**src/rtl/seq_detector_if.sv**
```systemverilog
// Serial-bit detector bus: control/data in (clr, en, din), status out (z, match_cnt, fill).
// The master drives the serial stream; the slave is the detector.
interface seq_detector_if #(
    parameter int PAT_W = 4,
    parameter int CNT_W = 8
);
    localparam int FW = $clog2(PAT_W + 1);

    logic             clr;
    logic             en;
    logic             din;
    logic             z;
    logic [CNT_W-1:0] match_cnt;
    logic [FW-1:0]    fill;

    modport master (
        output clr, en, din,
        input  z, match_cnt, fill
    );

    modport slave (
        input  clr, en, din,
        output z, match_cnt, fill
    );
endinterface

```
**src/rtl/seq_detector.sv**
```systemverilog
// Serial pattern detector with FILLING/ARMED FSM, overlapping or non-overlapping matching.
// Define SEQ_DETECTOR_CNT_EN to build the saturating match counter; otherwise match_cnt is tied to 0.
module seq_detector #(
    parameter int               PAT_W   = 4,
    parameter logic [PAT_W-1:0] PATTERN = 4'b1011,
    parameter int               OVERLAP = 1,
    parameter int               CNT_W   = 8
) (
    input  logic         clk,
    input  logic         rst,
    seq_detector_if.slave bus
);
    localparam int             FW      = $clog2(PAT_W + 1);
    localparam logic [FW-1:0]  FULL    = FW'(PAT_W);
    localparam logic [FW-1:0]  ARM_LVL = FW'(PAT_W - 1);

    typedef enum logic {
        FILLING = 1'b0,
        ARMED   = 1'b1
    } state_t;

    state_t           state_q, state_d;
    logic [PAT_W-1:0] window_q, window_d;
    logic [FW-1:0]    fill_q, fill_d;
    logic             z_q, z_d;
    logic [PAT_W-1:0] shifted;
    logic             hit;

    assign shifted = {window_q[PAT_W-2:0], bus.din};
    // The fill qualifier keeps zeroed or stale window bits from ever producing a match.
    assign hit     = bus.en && (fill_q >= ARM_LVL) && (shifted == PATTERN);

    // NOTE: every variable gets a default before any branch so no latch is inferred.
    always_comb begin
        state_d  = state_q;
        window_d = window_q;
        fill_d   = fill_q;
        z_d      = 1'b0;

        if (bus.clr) begin
            state_d  = FILLING;
            window_d = '0;
            fill_d   = '0;
        end else if (bus.en) begin
            window_d = shifted;
            fill_d   = (fill_q == FULL) ? fill_q : fill_q + 1'b1;
            z_d      = hit;
            if (hit && OVERLAP == 0) begin
                window_d = '0;
                fill_d   = '0;
            end

            unique case (state_q)
                FILLING: if (fill_d == FULL) state_d = ARMED;
                ARMED:   if (hit && OVERLAP == 0) state_d = FILLING;
            endcase
        end
    end

    // NOTE: sequential state uses non-blocking assignments so all flops update together.
    always_ff @(posedge clk or posedge rst) begin
        if (rst) begin
            state_q  <= FILLING;
            window_q <= '0;
            fill_q   <= '0;
            z_q      <= 1'b0;
        end else begin
            state_q  <= state_d;
            window_q <= window_d;
            fill_q   <= fill_d;
            z_q      <= z_d;
        end
    end

    assign bus.z    = z_q;
    assign bus.fill = fill_q;

`ifdef SEQ_DETECTOR_CNT_EN
    logic [CNT_W-1:0] cnt_q;

    always_ff @(posedge clk or posedge rst) begin
        if (rst) begin
            cnt_q <= '0;
        end else if (bus.clr) begin
            cnt_q <= '0;
        end else if (hit && cnt_q != {CNT_W{1'b1}}) begin
            cnt_q <= cnt_q + 1'b1;
        end
    end

    assign bus.match_cnt = cnt_q;
`else
    assign bus.match_cnt = '0;
`endif

endmodule

```
**src/flat_wrapper.sv**
```systemverilog
// flat-port wrapper written by rule: the top's interface ports become plain ports
module seq_detector_flat 
#(
    parameter int               PAT_W   = 4,
    parameter logic [PAT_W-1:0] PATTERN = 4'b1011,
    parameter int               OVERLAP = 1,
    parameter int               CNT_W   = 8
)
  (clk, rst, bus_clr, bus_en, bus_din, bus_z, bus_match_cnt, bus_fill);
  seq_detector_if #(.PAT_W(PAT_W), .CNT_W(CNT_W)) bus_i ();
  input  logic clk;
  input  logic rst;
  input wire logic [$bits(bus_i.clr)-1:0] bus_clr;
  input wire logic [$bits(bus_i.en)-1:0] bus_en;
  input wire logic [$bits(bus_i.din)-1:0] bus_din;
  output wire logic [$bits(bus_i.z)-1:0] bus_z;
  output wire logic [$bits(bus_i.match_cnt)-1:0] bus_match_cnt;
  output wire logic [$bits(bus_i.fill)-1:0] bus_fill;
  assign bus_i.clr = bus_clr;
  assign bus_i.en = bus_en;
  assign bus_i.din = bus_din;
  assign bus_z = bus_i.z;
  assign bus_match_cnt = bus_i.match_cnt;
  assign bus_fill = bus_i.fill;
  seq_detector #(.PAT_W(PAT_W), .PATTERN(PATTERN), .OVERLAP(OVERLAP), .CNT_W(CNT_W)) u_core (.clk(clk), .rst(rst), .bus(bus_i));
endmodule
```
**config.mk**
```make
export PLATFORM = ihp-sg13g2
export DESIGN_NAME = seq_detector_flat
export DESIGN_NICKNAME = d
export VERILOG_FILES = /design/src/rtl/seq_detector_if.sv /design/src/rtl/seq_detector.sv /design/src/flat_wrapper.sv
export SDC_FILE = /design/constraint.sdc
export NUM_CORES = 1
export LEC_CHECK = 0
export ABC_AREA = 1
export BUFFER_PORTS_ARGS = -buffer_cell sg13g2_buf_2
export CORE_AREA = 24 24 87 90
export CTS_CLUSTER_DIAMETER = 120
export CTS_CLUSTER_SIZE = 5
export DETAILED_ROUTE_END_ITERATION = 10
export DIE_AREA = 0 0 111 114
export REMOVE_ABC_BUFFERS = 1
export SLEW_MARGIN = 20
export SYNTH_ARGS = -nofsm -noshare
export SYNTH_HDL_FRONTEND = slang
export SYNTH_SLANG_ARGS = --single-unit
```
**constraint.sdc**
```tcl
create_clock -name clk -period 0.8 [get_ports clk]
set_input_delay 0.08 -clock clk [delete_from_list [all_inputs] [get_ports clk]]
set_output_delay 0.08 -clock clk [all_outputs]
set_load 0.01 [all_outputs]
```
==> flow_summary_export.csv, run 1 <==
group,metric,value,unit
timing,fmax,1.42,GHz
job,drv_cap,0,
timing,finalMaxSlewViolations,0,
finish,drive_gt1_share,29.5,%
die,die_height,114,microns
drt,totalWireLength,1.37,mm
clocking,cts_setup_buffers,0,
drt,drc_errors,0,
global_route,overflow,0,
die,core,3800,sq um
synth,synth_ff_type,"dfrbpq_1",
setup_path,path_max_fanout,6,
clocking,htreeDepth,1,
setup_path,worstSetupPathType,"flop to flop",
timing,finalSetupViolCount,0,
synth,yosys-mux-area-fraction,0,%
synth,yosysMostFrequentCell,"nand2_1",
synth,yosysTopAreaCell,"dfrbpq_1",
setup_path,cp-end-kind,"flop",
timing,setup_ws,97.8,ps
timing,max_slew_margin,92.3,%
clocking,cts_max_path_buffers,2,
drt,vias,289,
clocking,tritoncts,"built",
power_and_ir_drop,powerDensity,980,nW/um^2
global_route,antenna_found_initial,0,
drt,drtIter0Drc,17,
global_route,grt_use_total,1.67,%
synth,synth_compound_area_share,8.57,%
clocking,cts-buffers-inserted,3,
timing,fanout_violations,0,
finish,fin_util,20.9,%
die,die_w,111,microns
synth,synthTopCellsByCount,"nand2_1, buf_1, dfrbpq_1, inv_1",
clocking,clk_pin_slew,50,ps
placement,port-buffer-count,8,
synth,ys_ff_latch,7,
drt,drtPass1Iterations,2,
timing,rsz0062_at_grt,"false",
clocking,cts_sinks,7,
drt,post_drt_wl_per_cell,22.4,microns
setup_path,start_kind,"flop",
synth,synth_area_leaders,"dfrbpq_1, nand2_1, buf_1",
setup_path,worstPathRequired,830,ps
synth,syn_inst,50,
die,die_area,12700,sq um
finish,area_growth,14.0,%
synth,synth_comb_area_leader,"simple AND/OR/NAND/NOR gates",
power_and_ir_drop,vdd_ir_drop_max,4.67,mV
synth,yosysSeqAreaShare,49.1,%
finish,diodes,0,
finish,nFillCells,292,
global_route,grt_pass1_vias,303,
clocking,clk-insertion-delay-late,150,ps
synth,synth.distinct_cells,16,
drt,ant_nets,0,
timing,clock_skew,7.61,ps
synth,synth_xor_area_share,0,%
die,io_pins,17,
global_route,grt_max_degree,8,
synth,synth_warnings,1,
status,status,"complete, no violations",
clocking,root_buffer,"buf_2",
timing,fin_tns_setup,0,ps
clocking,post_cts_resize_count,0,
timing,finalHoldViolations,0,
finish,ff_latch_area,343,sq um
die,num_rows,16,
global_route,grt_pass1_wl,2.09,mm
power_and_ir_drop,leakage,186,nW
setup_path,arrival,730,ps
finish,fin_nets,67,
synth,synth_top_area_share,49.1,%
die,start_util,18.4,%
placement,post-place-ws,127,ps
synth,synth_area,699,sq um
clocking,ctsHoldBuffers,0,
finish,multi_input_area,250,sq um
worst_hold_path,hold_path_class,"primary input to flop",
synth,avgSynthCellArea,14.0,sq um
placement,hpwlAfterDp,1.14,mm
die,well_tap_count,0,
placement,finalWeightedCongestion,0.491,
timing,min_period,702,ps
synth,yosys.area_share.simple,27.3,%
timing,fin_crit_sh,87.8,%
drt,viasPerCell,4.74,
timing,tightest_slew,194,ps
-- per-layer routing --
layer	routed length, microns	vias to the layer above	global-route usage, %	share of wire (%)
Metal5	0	-	0	0
Metal4	8	0	0	0.59
Metal3	641	4	3.01	47
Metal2	715	117	3.74	52
Metal1	-	168	-	-
-- through the flow --
stage	instances	total power [mW]	area [sq um]	hold slack, ps
floorplan	49	0.587	691	161
global placement	57	0.625	764	268
detailed placement	57	0.629	764	259
CTS	61	0.787	797	91.1
global route	61	0.819	797	86.3
finish	61	0.781	797	96.7
-- power breakdown --
part	switching, mW	internal [mW]
clock network	0.0798	0.0777
logic	0.0596	0.0363
registers	0.0197	0.507
total	0.159	0.621
-- cell families after synthesis --
| group | Yosys count |
|---|---|
| flops | 7 |
| compound gates | 6 |
| buf+inv | 14 |
| simple gates | 22 |
| other cells | 1 |
-- registers in the layout, indices dropped and copies added, names as in the netlist --
register	flops
u_core.bus.fill	3
u_core.window_q	3
u_core.bus.z	1
-- final cells by class --
cell class                 instances  share of cell area [%]
clock buffer                       3                    3.42
clock inverter                     1                   0.683
inverter                           6                    5.01
multi-input combinational         28                    31.4
sequential                         7                    43.1
tie                                8                    7.29
timing repair buffer               8                    9.11
-- worst max-delay path, cell delays in order (launching register included) --
cell and delay, ps:
dfrbpq_1 250, nand2_1 90, nand2_1 60, nor2b_1 100, nand2_1 50, nand2_1 30
-- placed cells by master (no fill, tap or decap) --
cell type  synthesis  final
a21oi_1            2      2
a21oi_2            1      1
and2_1             1      1
buf_2              0     11
dfrbpq_1           7      7
inv_1              4      5
inv_2              1      1
inv_4              1      1
nand2_1           12     12
nand2b_1           1      1
nand3_1            3      3
nor2_2             3      3
nor2b_1            1      1
nor3_2             1      1
o21ai_1            3      3
tielo              1      8
-- final timing paths --
path | slack (ps) | end | cells past startpoint | start
min in group asynchronous | 290 | u_core.window_q[1]$_DFFE_PP0P_ | 2 | rst
max in group asynchronous | 480 | u_core.bus.fill[1]$_DFFE_PP0P_ | 2 | rst
worst min-delay path | 100 | u_core.window_q[0]$_DFFE_PP0P_ | 2 | bus_en
worst max-delay path | 100 | u_core.bus.fill[2]$_DFFE_PP0P_ | 5 | u_core.bus.fill[0]$_DFFE_PP0P_
worst min register to register | 310 | u_core.window_q[2]$_DFFE_PP0P_ | 2 | u_core.window_q[1]$_DFFE_PP0P_
worst max register to register | 100 | u_core.bus.fill[2]$_DFFE_PP0P_ | 5 | u_core.bus.fill[0]$_DFFE_PP0P_
No activity file was read; power rests on OpenSTA's default activity.
==> inputs of run 2 (changes only) <==
ABC_AREA = 0   (was 1)
==> run 2 against run 1 <==
  * Global-route usage barely moved
  * Clock skew fell by 2.8 ps
  * Power fell by 10%
  * Non-clock buffer count rose by 1
  * Sequential share of layout area rose by 2.8 points
  * Hold slack improved by 2.2 ps
  * Final area fell by 6.2%
  * Critical endpoint is now u_core.bus.z$_DFF_PP0_
  * Highest routed layer is now Metal3
==> flow_summary_export.csv, run 2 <==
group,metric,value,unit
synth,synth_warnings,1,
clocking,cts-buffers-inserted,3,
power_and_ir_drop,fin_total_pwr,0.702,mW
synth,yosysMostFrequentCell,"buf_1",
clocking,root_buffer,"buf_2",
clocking,clk-insertion-delay-late,150,ps
global_route,grt_max_degree,9,
global_route,grtUsagemetal2,3.97,%
die,num_rows,16,
synth,ys_ff_latch,7,
global_route,grt_most_used_layer,"Metal2",
synth,yosysTopAreaCell,"dfrbpq_1",
timing,min_period,632,ps
placement,port-buffer-count,8,
clocking,ctsHoldBuffers,0,
synth,synth_ff_type,"dfrbpq_1",
synth,synth_area,666,sq um
setup_path,worstPathRequired,810,ps
synth,synth_area_leaders,"dfrbpq_1, buf_1, a21oi_1",
timing,rsz0062_at_grt,"false",
timing,finalSetupViolCount,0,
setup_path,arrival,640,ps
drt,post_drt_wl_per_cell,25.0,microns
finish,nFillCells,286,
drt,ant_nets,0,
die,die_area,12700,sq um
die,die_w,111,microns
timing,setup_ws,168,ps
synth,synthTopCellsByCount,"buf_1, dfrbpq_1, a21oi_1, nand2b_1, nand2_1",
power_and_ir_drop,powerDensity,939,nW/um^2
finish,area_growth,12.3,%
die,start_util,17.5,%
finish,final_common_cell,"buf_2",
setup_path,cp-end-kind,"flop",
clocking,clk_pin_slew,50,ps
timing,fin_crit_sh,79.0,%
setup_path,cp_top_family,"simple AND/OR/NAND/NOR gates",
clocking,cts_max_path_buffers,2,
finish,layout_common_cells,"buf_2, tielo, dfrbpq_1",
power_and_ir_drop,vdd_ir_drop_max,2.76,mV
global_route,grt_pass1_wl,1.97,mm
timing,fanout_violations,0,
drt,vias,235,
die,core,3800,sq um
finish,drive_gt1_share,22.6,%
global_route,antenna_found_initial,0,
synth,synth.distinct_cells,14,
global_route,grt_pass1_vias,256,
placement,post-place-ws,185,ps
placement,finalWeightedCongestion,0.482,
synth,synth_top_area_share,51.5,%
drt,totalWireLength,1.33,mm
setup_path,slowest_delay,200,ps
status,status,"complete, no violations",
global_route,use_metal3,2.70,%
drt,drtPass1Iterations,2,
timing,fmax,1.58,GHz
synth,avgSynthCellArea,15.9,sq um
worst_hold_path,hold_path_class,"primary input to flop",
setup_path,worstSetupPathType,"flop to flop",
finish,diodes,0,
setup_path,cp_slowest_cell,"dfrbpq_1",
setup_path,start_kind,"flop",
drt,viasPerCell,4.43,
clocking,cts_sinks,7,
setup_path,crit_buf_inv,1,
job,drv_cap,0,
drt,drtIter0Drc,18,
timing,max_slew_margin,92.6,%
synth,syn_inst,42,
setup_path,crit_chain,"inv_1 > nand4_1 > nor4_2",
setup_path,path_max_fanout,3,
timing,finalMaxSlewViolations,0,
clocking,htreeDepth,1,
timing,clock_skew,4.79,ps
finish,fin_util,19.7,%
global_route,grt_use_total,1.63,%
timing,tightest_slew,187,ps
die,io_pins,17,
global_route,use_metal4,0,%
synth,yosysSeqAreaShare,51.5,%
die,well_tap_count,0,
die,die_height,114,microns
timing,fin_tns_setup,0,ps
power_and_ir_drop,leakage,190,nW
global_route,overflow,0,
timing,finalHoldViolations,0,
finish,fin_nets,59,
drt,drc_errors,0,
clocking,tritoncts,"built",
clocking,cts_setup_buffers,0,
clocking,post_cts_resize_count,0,
-- run 2: cell count changes after synthesis, moves of 2 or more --
cell | previous run | this run
xor2_1 | 0 | 2
nand2b_1 | 1 | 5
a21oi_1 | 2 | 5
o21ai_1 | 3 | 0
nand3_1 | 3 | 1
nor2_1 | 0 | 2
nand2_1 | 12 | 4
nor2_2 | 3 | 0
-- run 2: cells by family (layout without fill, tap and decap cells) --
logic type / Yosys count / after routing / share of synthesized area [%]
AND/OR/NAND/NOR: 15 / 15 / 21.5
buffers and inverters: 12 / 16 / 14.7
flip-flops: 7 / 7 / 51.5
XOR/XNOR: 2 / 2 / 4.36
AO/OA/AOI/OAI: 5 / 5 / 6.81
other: 1 / 8 / 1.09
-- run 2: where the power goes --
group | internal (mW) | switching, mW
logic | 0.0212 | 0.0317
clock network | 0.0776 | 0.0766
registers | 0.486 | 0.00824
total | 0.585 | 0.117
-- run 2: final timing paths --
| path | startpoint | to | slack (ps) | depth (start not counted) |
|---|---|---|---|---|
| setup / recovery | u_core.window_q[1]$_DFFE_PP0P_ | u_core.bus.z$_DFF_PP0_ | 170 | 3 |
| hold / removal | bus_clr | u_core.window_q[2]$_DFFE_PP0P_ | 100 | 2 |
| setup reg to reg | u_core.window_q[1]$_DFFE_PP0P_ | u_core.bus.z$_DFF_PP0_ | 170 | 3 |
| hold reg to reg | u_core.window_q[0]$_DFFE_PP0P_ | u_core.bus.z$_DFF_PP0_ | 310 | 2 |
| max in group asynchronous | rst | u_core.window_q[0]$_DFFE_PP0P_ | 490 | 2 |
| min in group asynchronous | rst | u_core.bus.fill[1]$_DFFE_PP0P_ | 280 | 2 |
-- run 2: layout make-up --
class / count / area [sq um] / share of cell area [%]
tie cells: 8 / 58.1 / 7.77
flip-flops and latches: 7 / 343 / 45.9
multi-input cells: 22 / 218 / 29.1
inverters: 3 / 16.3 / 2.18
repair buffers: 9 / 79.8 / 10.7
clock buffers: 3 / 27.2 / 3.64
clock inverters: 1 / 5.44 / 0.728
-- run 2: metal layers --
layer / part of all wire [%] / wire length [microns]
Metal5: 0 / 0
Metal4: 0 / 0
Metal3: 43 / 566
Metal2: 57 / 760
-- run 2: through the flow --
step | hold slack, ps | instance area (sq um) | cells
3_3_place_gp | 257 | 715 | 49
5_1_grt | 98.9 | 748 | 53
3_5_place_dp | 262 | 715 | 49
4_1_cts | 97.5 | 748 | 53
2_1_floorplan | 133 | 635 | 40
6_report | 98.8 | 748 | 53
